`src/rtl/udp_rx_scheduler.sv`:
```
// udp_rx_scheduler: shares a single UDP decoder between two FWFT receive
// channels. It grants channels round-robin, streams the granted datagram's
// words into the decoder, waits for fin (or a timeout), reports a per-packet
// status and pulses the decoder reset before the next grant.
module udp_rx_scheduler #(
  parameter int TIMEOUT = 1024,
  parameter int MAX_LEN = 1472
) (
  input  logic        clk,
  input  logic        reset,
  input  logic [1:0]  req,
  input  logic [31:0] req0_dest_ip,
  input  logic [31:0] req0_src_ip,
  input  logic [15:0] req0_len_udp,
  input  logic [31:0] req0_data,
  input  logic [31:0] req1_dest_ip,
  input  logic [31:0] req1_src_ip,
  input  logic [15:0] req1_len_udp,
  input  logic [31:0] req1_data,
  output logic [1:0]  rd_en,
  output logic [1:0]  done,
  output logic [1:0]  status,
  output logic        grant_id,
  output logic        busy,
  output logic [31:0] dec_dest_ip,
  output logic [31:0] dec_src_ip,
  output logic [15:0] dec_len_udp,
  output logic [31:0] dec_data,
  output logic        dec_start,
  output logic        dec_reset,
  input  logic        dec_fin,
  input  logic        dec_ok
);

  localparam int TW = $clog2(TIMEOUT) + 1;

  localparam logic [2:0] S_IDLE     = 3'd0;
  localparam logic [2:0] S_STREAM   = 3'd1;
  localparam logic [2:0] S_WAIT_FIN = 3'd2;
  localparam logic [2:0] S_DROP     = 3'd3;
  localparam logic [2:0] S_REPORT   = 3'd4;
  localparam logic [2:0] S_CLEAR    = 3'd5;

  localparam logic [1:0] ST_OK      = 2'b00;
  localparam logic [1:0] ST_BAD_SUM = 2'b01;
  localparam logic [1:0] ST_LEN_ERR = 2'b10;
  localparam logic [1:0] ST_TIMEOUT = 2'b11;

  logic [2:0]    state;
  logic          last_grant;
  logic [16:0]   words_left;
  logic [TW-1:0] tcnt;
  logic          first_word;
  logic          dropped;

  logic          sel;
  logic [15:0]   sel_len;
  logic [16:0]   sel_words;
  logic          sel_bad;

  // Arbitration and length qualification for the channel that would win now.
  always_comb begin
    sel       = (req == 2'b11) ? ~last_grant : req[1];
    sel_len   = sel ? req1_len_udp : req0_len_udp;
    sel_words = ({1'b0, sel_len} + 17'd3) >> 2;
    sel_bad   = (sel_len < 16'd8) || (sel_len > 16'(MAX_LEN));
  end

  // Main sequencer: grant, stream or drop, wait for fin, report, clear.
  always_ff @(posedge clk or negedge reset) begin
    if (!reset) begin
      state       <= S_IDLE;
      last_grant  <= 1'b1;
      grant_id    <= 1'b0;
      words_left  <= '0;
      tcnt        <= '0;
      first_word  <= 1'b0;
      dropped     <= 1'b0;
      status      <= ST_OK;
      dec_dest_ip <= '0;
      dec_src_ip  <= '0;
      dec_len_udp <= '0;
    end else begin
      case (state)
        S_IDLE: begin
          if (req != 2'b00) begin
            grant_id    <= sel;
            dec_dest_ip <= sel ? req1_dest_ip : req0_dest_ip;
            dec_src_ip  <= sel ? req1_src_ip : req0_src_ip;
            dec_len_udp <= sel_len;
            words_left  <= sel_words;
            first_word  <= 1'b1;
            dropped     <= sel_bad;
            if (!sel_bad) begin
              state <= S_STREAM;
            end else if (sel_words == 17'd0) begin
              status <= ST_LEN_ERR;
              state  <= S_REPORT;
            end else begin
              state <= S_DROP;
            end
          end
        end
        S_STREAM: begin
          first_word <= 1'b0;
          words_left <= words_left - 17'd1;
          if (words_left == 17'd1) begin
            tcnt  <= '0;
            state <= S_WAIT_FIN;
          end
        end
        S_WAIT_FIN: begin
          if (dec_fin) begin
            status <= dec_ok ? ST_OK : ST_BAD_SUM;
            state  <= S_REPORT;
          end else if (tcnt == TW'(TIMEOUT - 1)) begin
            status <= ST_TIMEOUT;
            state  <= S_REPORT;
          end else begin
            tcnt <= tcnt + TW'(1);
          end
        end
        S_DROP: begin
          words_left <= words_left - 17'd1;
          if (words_left == 17'd1) begin
            status <= ST_LEN_ERR;
            state  <= S_REPORT;
          end
        end
        S_REPORT: begin
          last_grant <= grant_id;
          state      <= S_CLEAR;
        end
        S_CLEAR: begin
          state <= S_IDLE;
        end
        default: begin
          state <= S_IDLE;
        end
      endcase
    end
  end

  // Decoder and channel strobes decoded from the current state.
  always_comb begin
    rd_en     = 2'b00;
    done      = 2'b00;
    dec_data  = '0;
    dec_start = 1'b0;
    dec_reset = 1'b1;
    busy      = (state != S_IDLE);
    case (state)
      S_STREAM: begin
        rd_en[grant_id] = 1'b1;
        dec_data        = grant_id ? req1_data : req0_data;
        dec_start       = first_word;
        dec_reset       = 1'b0;
      end
      S_WAIT_FIN: begin
        dec_reset = 1'b0;
      end
      S_DROP: begin
        rd_en[grant_id] = 1'b1;
      end
      S_REPORT: begin
        done[grant_id] = 1'b1;
        dec_reset      = dropped;
      end
      default: begin
        dec_reset = 1'b1;
      end
    endcase
  end

endmodule
```
`config.mk`:
```
export PLATFORM = asap7
export DESIGN_NAME = udp_rx_scheduler
export DESIGN_NICKNAME = d
export VERILOG_FILES = /design/src/rtl/udp_rx_scheduler.sv
export SDC_FILE = /design/constraint.sdc
export NUM_CORES = 1
export LEC_CHECK = 0
export BUFFER_PORTS_ARGS = -buffer_cell BUFx2_ASAP7_75t_R
export CELL_PAD_IN_SITES_DETAIL_PLACEMENT = 1
export CELL_PAD_IN_SITES_GLOBAL_PLACEMENT = 2
export CORE_AREA = 1 1 20.5 20.7
export CORNER = TC
export CTS_CLUSTER_SIZE = 12
export DETAILED_ROUTE_END_ITERATION = 16
export DIE_AREA = 0 0 21.5 21.7
export PLACE_DENSITY = 0.89
export SYNTH_ARGS = -nofsm -noshare
export SYNTH_HDL_FRONTEND = slang
export SYNTH_SLANG_ARGS = --single-unit
```
`constraint.sdc`:
```
# times in ps, capacitances in fF
create_clock -name clk -period 505 [get_ports clk]
set_input_delay 0 -clock clk [delete_from_list [all_inputs] [get_ports clk]]
set_output_delay 0 -clock clk [all_outputs]
set_load 10 [all_outputs]
```
[After elaboration in Yosys (flattened, before gate mapping)]
Cells that the tools add are included.
Word-level totals
  bits in writable memories: 0
  logic and storage cells: 88
  memory bits (read-only): 0
  flip-flop bits (word level): 117
  output and inout bits: 122
  memories: 0
  input bits: 230
  latch bits: 0
Cells by class
  $lt $le $gt $ge: 4
  multipliers: 0
  divide/modulo/power cells: 0
  $add $sub $neg: 3
  bitwise operators: 1
  shift-type cells: 0
  reduce and logical (&&, ||, !) cells: 18
  eq/ne operators: 15
  muxes and demuxes: 36
Operators with widths (count)
  $mux 32: 4
  $pmux 17 s2: 1
  $mux 11: 3
  $pmux 11 s2: 1
  $mux 3: 7
  $add 16x2->17 const B: 1
  $eq 17x1->1 const B: 1
  $logic_not 17->1: 1
  $mux 17: 1
  $sub 17x1->17 const B: 1
  $gt 16x11->1 const B: 1
  $lt 16x4->1 const B: 1
  $mux 16: 1
  $mux 2: 8
  $pmux 3 s5: 1
  $ne 2x2->1 const B: 7
  $add 11x1->11 const B: 1
  $eq 11x10->1 const B: 1
  $reduce_and 4->1: 2
  $reduce_bool 2->1: 4
  $eq 3x2->1 const B: 2
  $pmux 2 s3: 1
  $reduce_and 2->1: 3
  $reduce_and 6->1: 1
  other kinds (15): 22

[Depth between registers and ports, before layout]
Gate-level depths: netlist of run 1.
  word-level depth: 9
  depth in mapped cells: 10
  gate-level depth less buffers: 9

[Worst setup path before layout of run 1]
Ideal clock, no wire load.
  path kind: reg2reg
  from: register last_grant
  to: register state[2]
  stages on the path, launching flop included: 10
  required time: 485.0 ps
  arrival: 372.6 ps
  clock period less this slack: 392.6 ps
  buffers on the path: 1
  setup time: 20.0 ps
  path slack: 112.4 ps
  cell sequence: DFFASRHQNx1 > OAI21x1 > AO21x2 > AND4x1 > BUFx6f > NAND3x1 > XOR2x2 > AND5x2 > AND5x1 > AO211x2
On the way
  longest elaborated chain between the ends: 9
  elaborated cells on any way between the ends: 12
  those cells by class: 1 x add/sub; 2 x order compare; 6 x mux; 1 x bitwise; 2 x reduce/logical
RTL lines
  start: declaration: RTL line 50  | logic last_grant;
  start signal: assignment: RTL line 131  | last_grant <= grant_id;
  $not 1->1 (*): RTL line 63  | sel = (req == 2'b11) ? ~last_grant : req[1];
  $mux 1 (*): RTL line 63
  $mux 16 (*): RTL line 64  | sel_len = sel ? req1_len_udp : req0_len_udp;
  $add 16x2->17: RTL line 65  | sel_words = ({1'b0, sel_len} + 17'd3) >> 2;
  $logic_not 17->1: RTL line 96  | end else if (sel_words == 17'd0) begin
  $mux 3: RTL line 96
  $mux 3 (*): RTL line 94  | if (!sel_bad) begin
  $mux 3 (*): RTL line 86  | if (req != 2'b00) begin
  $pmux 3 s5 (*): RTL line 84  | case (state)
  end signal: assignment: RTL line 95  | state <= S_STREAM;
  end signal: assignment: RTL line 98  | state <= S_REPORT;
  end signal: assignment: RTL line 100  | state <= S_DROP;
  end: declaration: RTL line 49  | logic [2:0] state;
Mark *: on every way between the ends. The rest lies on a longest branch, timed or not. The select of a mux whose other input is x is not followed.
A chain may end at the register's enable or synchronous reset.

[Worst setup path after layout of run 1]
Ends and elaborated chain as after synthesis.

==> flow_metrics.tcl, run 1 <==
set metrics [dict create \
    status "completed" \
    yosysUniqueCellTypes 37 \
    rsz0062_at_grt "false" \
    synth_seq_cells 117 \
    io_pins 352 \
    syn_avg_cell_area_um2 0.124 \
    finClkSkew_ps 5.68 \
    setup_tns_ps 0 \
    slew_headroom 0.123 \
    diodes 0 \
    syn2layout_area_growth_pct 60.0 \
    required_ps 570 \
    synth_most_common_cell "INVx1" \
    place_hpwl_um 2730 \
    hold-worst-slack_ps 2.90 \
    cts_buffer_depth 2 \
    layout_setup_ws_ps 54.3 \
    synth.top_cells.by_area "DFFASRHQNx1, OA211x2, AOI21x1" \
    netlist_top_cells_count "INVx1, DFFASRHQNx1, AO21x1" \
    path_clk_slew_ps 17 \
    yosysWarningCount 1 \
    drive_gt1_frac 0.588 \
    core.rowCount 72 \
    first_global_vias 11951 \
    worstMarginPinSlew_ps 281 \
    crit_arrival_ps 515 \
    numCtsBuffers 17 \
    maxCapViolCount 0 \
    syn_area_um2 116 \
    num-nets-final 2053 \
    yosysTopAreaCell "DFFASRHQNx1" \
    ys_async_sr_fraction 1.00 \
    cts.sinks 117 \
    start_util 0.308 \
    synth-main-ff-cell "DFFASRHQNx1" \
    grtUsageTotal 0.109 \
    grt_max_degree 133 \
    path_class "flop to flop" \
    viasPerCell 6.51 \
    crit_path_max_fanout 21 \
    drt_first_pass_iters 4 \
    place.gp.congestion 0.568 \
    htreeDepth 4 \
    ys_seq_area_frac 0.381 \
    slew_viol_final 0 \
    synthCells 937 \
    vdd_drop_max_uv 3410 \
    synth_top_area_share 0.381 \
    start_kind "flop" \
    fmax_mhz 2220 \
    endpoint_kind "flop" \
    power_density_nw_per_um2 13700 \
    grt-ovfl-total 0 \
    min_period_ps 451 \
    ant_nets 0 \
    multi_input_area_um2 60.2 \
    num_vias 12886 \
    hold_class "primary input to flop" \
    wl_per_cell_um 2.44 \
    die_h_um 21.7 \
    first_iter_violations 190 \
    dieArea_um2 467 \
    cts_tree "built" \
    cts-root-buf "BUFx4" \
    post-route-drc-count 0 \
    fillers 2857 \
    fp.dieW_um 21.5 \
    drt-total-wl_um 4820 \
    setup_viol 0 \
    seqCellArea_um2 44.4 \
    r2r_cells 8 \
    p_leak_uw 0.148 \
    fin_crit_sh 0.893 \
    port_buffers 351 \
    grt_pass1_wl_um 6460 \
    min_path_cells 4 \
    pre_cts_ws_ps 63.5 \
    design.core.area_um2 378 \
    clk_latency_ps 86 \
    hold_viol_final 0 \
]
==> state kept, by name, summed over array words and instances, names as in the netlist <==
signal / count
grant_id: 1
dropped: 1
tcnt: 11
dec_src_ip: 32
first_word: 1
last_grant: 1
dec_len_udp: 16
state: 3
words_left: 17
status: 2
dec_dest_ip: 32
==> power by group <==
part           switching [µW]  internal, µW
sequential                123           474
clock                     147           156
combinational            1030           627
total                    1300          1260
==> timing repair <==
item / CTS / global route
setup buffers: 0 / 0
resized for setup: 0 / 0
hold endpoints to repair: 138 / 88
hold buffers: 311 / 135
==> cell usage in the layout, fill, tap and decap left out, drive strengths merged, types with 12 or more instances in the layout <==
master	n
BUF	827
AND3	27
OR3	12
TIEHI	117
NAND2	82
AND2	86
AOI21	76
DFFASRHQN	117
NOR2	15
OA211	82
OA21	41
OAI21	14
AO21	98
INV	180
==> per-stage QoR <==
step | instances | util | instance area [µm²] | power [µW]
3_5_place_dp | 1501 | 0.392 | 148 | 2030
3_3_place_gp | 1501 | 0.392 | 148 | 2020
5_1_grt | 1980 | 0.493 | 186 | 2630
4_1_cts | 1844 | 0.466 | 176 | 2490
2_1_floorplan | 1053 | - | 122 | 1750
6_report | 1980 | 0.493 | 186 | 2560
==> path summary, 6_finish.rpt <==
path / slack [ps] / from / to
hold / removal: 3 / req[0] / dec_len_udp[2]
max in group asynchronous: 352 / reset / last_grant
hold reg to reg: 58 / first_word / first_word
setup reg to reg: 54 / last_grant / state[2]
min in group asynchronous: 9 / reset / status[1]
setup / recovery: 54 / last_grant / state[2]
==> final cells by class <==
class	count	share of cell area
well taps	144	0.0225
repair buffers	810	0.321
clock buffers	17	0.0181
multi-input cells	593	0.323
inverters	167	0.0393
clock inverters	15	0.0104
flip-flops and latches	117	0.238
tie cells	117	0.0275
==> metal layers <==
metal,track usage,wire [µm],vias to the layer above
M4,0.0547,555,223
M6,0,0,0
M7,0,0,-
M1,-,-,4774
M5,0.0337,254,0
M3,0.228,2450,902
M2,0.213,1560,6987
==> cells by family after synthesis <==
family	after synthesis	share of synthesized area
xor gates and xnor gates	11	0.0151
buffers and inverters	226	0.102
and+or+nand+nor	253	0.197
other	1	0.000376
DFF	117	0.381
AOI/OAI and AO/OA	329	0.305
==> worst max-delay path, stage by stage, from the launching register on <==
cell and delay [ps]:
DFFASRHQNx1 65, OAI21x1 74, AO21x2 55, AND4x1 57, NAND3x1 21, XOR2x2 40
AND5x2 45, AND5x1 44, AO211x2 25
Note: power is estimated with default switching activity, not from simulation.
==> inputs of run 2 (changes only) <==
Settings changed: CORE_AREA 1 1 20.5 20.7 to 1 1 19.9 20.1, DIE_AREA 0 0 21.5 21.7 to 0 0 20.9 21.1, PLACE_DENSITY 0.89 to 0.93.
Clock period 505 ps to 539 ps, I/O delays scaled along.
==> run 2 against run 1 <==
  * Sequential power is 5.5% lower
  * Final cell count is 0.51% lower
  * First-iteration DRC count stayed put
  * Largest power group unchanged
  * Routed wire length is 6.0% higher
  * Critical endpoint unchanged
  * Global-route usage is 0.93 points higher
==> flow_metrics.tcl, run 2 (synthesis gave the netlist of run 1 again) <==
set metrics [dict create \
    cts_tree "built" \
    grtUsageTotal 0.118 \
    layout_setup_ws_ps 96.0 \
    path_cells "OAI21x1 -> AO21x2 -> AND4x1 -> NAND3x1 -> XOR2x2 -> AND5x2 -> AND5x1 -> AO211x2" \
    timing.rr.end "state[2]" \
    drt_first_pass_iters 4 \
    cts_setup_buffers 0 \
    min_period_ps 443 \
    pre_cts_ws_ps 103 \
    io_pins 352 \
    required_ps 604 \
    crit_arrival_ps 508 \
    combPwrFrac 0.646 \
    ctsHoldBuffers 307 \
    worstReg2RegStart "last_grant" \
    syn2layout_area_growth_pct 59.6 \
    core.rowCount 70 \
    drive_gt1_frac 0.586 \
    start_kind "flop" \
    finClkSkew_ps 5.36 \
    place_hpwl_um 2640 \
    htreeDepth 4 \
    fp.dieW_um 20.9 \
    crit_family "simple AND/OR/NAND/NOR gates" \
    maxCapViolCount 0 \
    final-instance-count-excl-fill 1970 \
    layout_commonest_cell "BUFx2" \
    wl_m4_um 606 \
    vdd_drop_max_uv 3500 \
    diodes 0 \
    cts-root-buf "BUFx4" \
    startpoint "last_grant" \
    r2r_cells 8 \
    status "completed" \
    path_class "flop to flop" \
    m3_length_um 2660 \
    grt_max_degree 135 \
    crit_path_max_fanout 19 \
    drt-m2-wl_um 1580 \
    grt_pass1_wl_um 6590 \
    rsz0062_at_grt "false" \
    worstMarginPinSlew_ps 261 \
    power.internal_uw 1190 \
    cp.buffers_inverters 0 \
    mostFrequentLayoutCells "BUFx2, INVx1, DFFASRHQNx1, TIEHIx1, AO21x1" \
    r2r_slack_ps 96 \
    drt-total-wl_um 5110 \
    slowest_stage "OAI21x1" \
    numCtsBuffers 17 \
    start_util 0.327 \
    wl_per_cell_um 2.60 \
    hold_viol_final 0 \
    num_vias 13234 \
    critPathMaxStageDelay_ps 69 \
    setup_tns_ps 0 \
    cts.sinks 117 \
    slew_viol_final 0 \
    clk_latency_ps 85 \
    dieArea_um2 441 \
    path_depth 8 \
    first_global_vias 11909 \
    num-nets-final 2047 \
    p_leak_uw 0.148 \
    place_inst 1494 \
    grt-ovfl-total 0 \
    setup_viol 0 \
    fmax_mhz 2260 \
    reg.largest.list "dec_dest_ip (32), dec_src_ip (32), words_left (17)" \
    hold_class "primary input to flop" \
    seq_power_share 0.233 \
    ant_nets 0 \
    path_clk_slew_ps 16 \
    post-route-drc-count 0 \
    first_iter_violations 190 \
    p_sw_frac 0.506 \
    port_buffers 351 \
    power_density_nw_per_um2 13000 \
    place.gp.congestion 0.571 \
    switchingPower_uw 1220 \
    die_h_um 21.1 \
    fin_crit_sh 0.822 \
    pwr-share-clk 0.121 \
    cts_buffer_depth 2 \
    design.core.area_um2 356 \
    slew_headroom 0.185 \
    worstSetupEndpoint "state[2]" \
    viasPerCell 6.72 \
    endpoint_kind "flop" \
]
==> run 2: cell count changes in the layout (fill, tap and decap cells not counted), sizes merged <==
cell	change
BUF	-3
CKINVDC	-1
INV	-2
==> run 2: how the worst min path moves through the flow <==
stage,from,end,slack (ps),depth (start not counted)
2_1_floorplan,reset,last_grant,-27,0
3_3_place_gp,reset,dec_dest_ip[13],39,1
3_5_place_dp,reset,dec_dest_ip[13],36,1
4_1_cts,req1_dest_ip[20],dec_dest_ip[20],-45,4
5_1_grt,req1_len_udp[5],dec_len_udp[5],0.5,4
6_report,req1_len_udp[5],dec_len_udp[5],2,4
==> run 2: worst min-delay path, delay by kind of cell <==
family / cells / cell delay, ps
buffers and inverters: 1 / 14
AOI/OAI and AO/OA: 3 / 70
==> run 2: layer usage <==
metal	global-route usage	vias to the layer above
M2	0.234	7251
M1	-	4762
M5	0.0353	2
M4	0.0598	227
M6	0	0
M7	0	-
M3	0.247	992
==> run 2: layout make-up <==
type	instances	area, µm²
clock inverters	12	1.34
repair buffers	804	59.5
fillers	2828	170
well taps	140	4.08
multi-input cells	593	60.2
inverters	167	7.33
clock buffers	20	3.95
flip-flops and latches	117	44.4
tie cells	117	5.12
==> run 2: power groups by stage <==
stage | clock, µW | sequential (µW) | combinational, µW
after floorplan | 0 | 542 | 1100
after global placement | 0 | 555 | 1330
after detailed placement | 0 | 557 | 1340
after CTS | 290 | 552 | 1490
after global routing | 301 | 569 | 1610
final | 292 | 564 | 1560
==> run 2: per-stage QoR <==
stage | area [µm²] | util | hold slack (ps) | total power (µW)
final | 186 | 0.522 | 2.16 | 2420
after global routing | 186 | 0.522 | 0.471 | 2480
after CTS | 176 | 0.493 | -45.2 | 2330
after detailed placement | 148 | 0.415 | 36.2 | 1900
after global placement | 148 | 0.415 | 39.3 | 1890
after floorplan | 122 | - | -26.7 | 1640
==> inputs of run 3 (changes only) <==
Settings changed: ABC_AREA from default to 1, CORE_AREA 1 1 19.9 20.1 to 1 1 21.1 21.3, DIE_AREA 0 0 20.9 21.1 to 0 0 22.1 22.3, PLACE_DENSITY 0.93 to 0.88.
Clock period 539 ps to 430 ps, I/O delays scaled along.
==> run 3 against run 2 <==
  * Final cell count increased by 4.8%
  * Critical endpoint is now state[0]
  * Global-route usage is 0.74 points lower
  * First-iteration DRC count is 10% lower
  * Non-clock buffer count down 7
  * Routed wire length down 1.7%
  * Sequential cell count is the same
  * Register-to-register slack worse by 79 ps
  * Largest cell class unchanged
==> flow_metrics.tcl, run 3 <==
set metrics [dict create \
    slew_headroom 0.216 \
    mostFrequentLayoutCells "BUFx2, AO21x1, INVx1, DFFASRHQNx1, TIEHIx1" \
    worstReg2RegStart "last_grant" \
    syn_area_um2 124 \
    yosysTopAreaCell "DFFASRHQNx1" \
    drt_first_pass_iters 3 \
    start_kind "flop" \
    rsz0062_at_grt "false" \
    numCtsBuffers 17 \
    finish.utilization 0.489 \
    grt_pass1_wl_um 6880 \
    htreeDepth 4 \
    num_vias 13239 \
    place_hpwl_um 3140 \
    hold_class "primary input to flop" \
    wl_per_cell_um 2.43 \
    min_path_cells 6 \
    first_global_vias 12486 \
    syn2layout_area_growth_pct 58.0 \
    timing.rr.end "state[0]" \
    dieArea_um2 493 \
    crit_path_max_fanout 7 \
    start_util 0.310 \
    finClkSkew_ps 6.49 \
    io_pins 352 \
    r2r_slack_ps 17 \
    first_iter_violations 171 \
    setup_viol 0 \
    ant_nets 0 \
    p_leak_uw 0.155 \
    post-route-drc-count 0 \
    power_density_nw_per_um2 16000 \
    diodes 0 \
    ys_async_sr_fraction 1.00 \
    cts_buffer_depth 2 \
    path_class "flop to flop" \
    grtUsageTotal 0.110 \
    reg.largest.list "dec_dest_ip (32), dec_src_ip (32), words_left (17)" \
    core.rowCount 74 \
    hold_viol_final 0 \
    ys_seq_area_frac 0.358 \
    layout_commonest_cell "BUFx2" \
    synthCells 1023 \
    clk_latency_ps 86 \
    synth-main-ff-cell "DFFASRHQNx1" \
    yosysWarningCount 1 \
    power.total_uw 3140 \
    drive_gt1_frac 0.551 \
    grt_max_degree 101 \
    fp.dieW_um 22.1 \
    cts-root-buf "BUFx4" \
    min_from "req1_len_udp[8]" \
    setup_tns_ps 0 \
    place.gp.congestion 0.572 \
    yosysUniqueCellTypes 36 \
    required_ps 494 \
    fillers 3043 \
    synth_seq_cells 117 \
    endpoint_kind "flop" \
    status "completed" \
    r2r_cells 16 \
    path_clk_slew_ps 17 \
    slew_viol_final 0 \
    grt-ovfl-total 0 \
    min_period_ps 413 \
    worstMarginPinSlew_ps 251 \
    synth.top_cells.by_area "DFFASRHQNx1, AO21x1, NAND2x1" \
    port_buffers 351 \
    maxCapViolCount 0 \
    vdd_drop_max_uv 5730 \
    cts_tree "built" \
    drt-total-wl_um 5030 \
    design.core.area_um2 400 \
    fmax_mhz 2420 \
    cts.sinks 117 \
    synth_top_area_share 0.358 \
    die_h_um 22.3 \
    synth_most_common_cell "AO21x1" \
    syn_avg_cell_area_um2 0.121 \
    netlist_top_cells_count "AO21x1, INVx1, DFFASRHQNx1" \
    viasPerCell 6.41 \
    final-instance-count-excl-fill 2064 \
    fin_crit_sh 0.960 \
    whs_endpoint "dec_len_udp[8]" \
    crit_arrival_ps 476 \
    num-nets-final 2133 \
    place_inst 1612 \
]
==> run 3: cells by family (layout without fill, tap and decap cells) <==
kind of cell | count (synthesis) | count (layout) | share of synthesized area
AND/OR/NAND/NOR | 350 | 350 | 0.277
flip-flops | 117 | 117 | 0.358
other | 1 | 117 | 0.000353
XOR/XNOR | 10 | 10 | 0.0131
buffers and inverters | 203 | 980 | 0.0870
AO/OA/AOI/OAI | 342 | 342 | 0.265
==> run 3: final cells by class <==
type / instances / area [µm²] / share of cell area
Multi-Input combinational cell: 702 / 68.9 / 0.352
Timing Repair Buffer: 797 / 60.0 / 0.306
Sequential cell: 117 / 44.4 / 0.226
Inverter: 151 / 6.65 / 0.0339
Tie cell: 117 / 5.12 / 0.0261
Tap cell: 148 / 4.32 / 0.0220
Clock buffer: 17 / 3.37 / 0.0172
Clock inverter: 15 / 3.13 / 0.0160
==> run 3: metal layers <==
metal	vias up	track usage	wire, µm
M1	4926	-	-
M2	7197	0.237	1680
M3	896	0.225	2540
M4	220	0.0356	513
M5	0	0.0407	297
M6	0	0	0
M7	-	0.00113	0
==> run 3: report_power, final <==
part | switching [µW] | leakage (µW) | internal [µW]
sequential | 86.2 | 0.0208 | 541
combinational | 1300 | 0.127 | 848
clock | 180 | 0.00713 | 186
==> run 3: how the worst max path moves through the flow <==
stage	startpoint	endpoint	slack (ps)	depth (start not counted)
finish	last_grant	state[0]	17	16
global route	last_grant	status[1]	0.5	18
CTS	last_grant	status[1]	12	16
detailed placement	last_grant	state[0]	11	16
global placement	last_grant	state[0]	17	16
floorplan	last_grant	status[0]	33	14
==> run 3: repair_timing <==
item | in CTS | in global routing
hold buffers | 333 | 70
endpoints found under the setup margin | 0 | 4
setup buffers | 0 | 15
hold endpoints to repair | 158 | 66
==> run 3: per-stage QoR <==
stage / area, µm² / hold slack (ps) / setup slack [ps]
floorplan: 129 / -26.7 / 33.2
global placement: 158 / 39.6 / 17.4
detailed placement: 158 / 39.9 / 11.4
CTS: 189 / -22.0 / 12.2
global route: 196 / -0.204 / 0.486
finish: 196 / 3.21 / 17.3
==> run 3: critical path, cell delays in order (launching register included) <==
cell	delay (ps)
DFFASRHQNx1	63
INVx1	20
AOI21x1	15
BUFx6f	23
BUFx6f	24
NAND2x1	20
NAND2x2	22
NAND2x2	21
NOR2x2	20
NAND3x2	22
XOR2x1	29
NOR2x1	22
NAND2x1	16
NOR2x1	14
AOI21x1	24
NOR2x1	18
OAI21x1	14
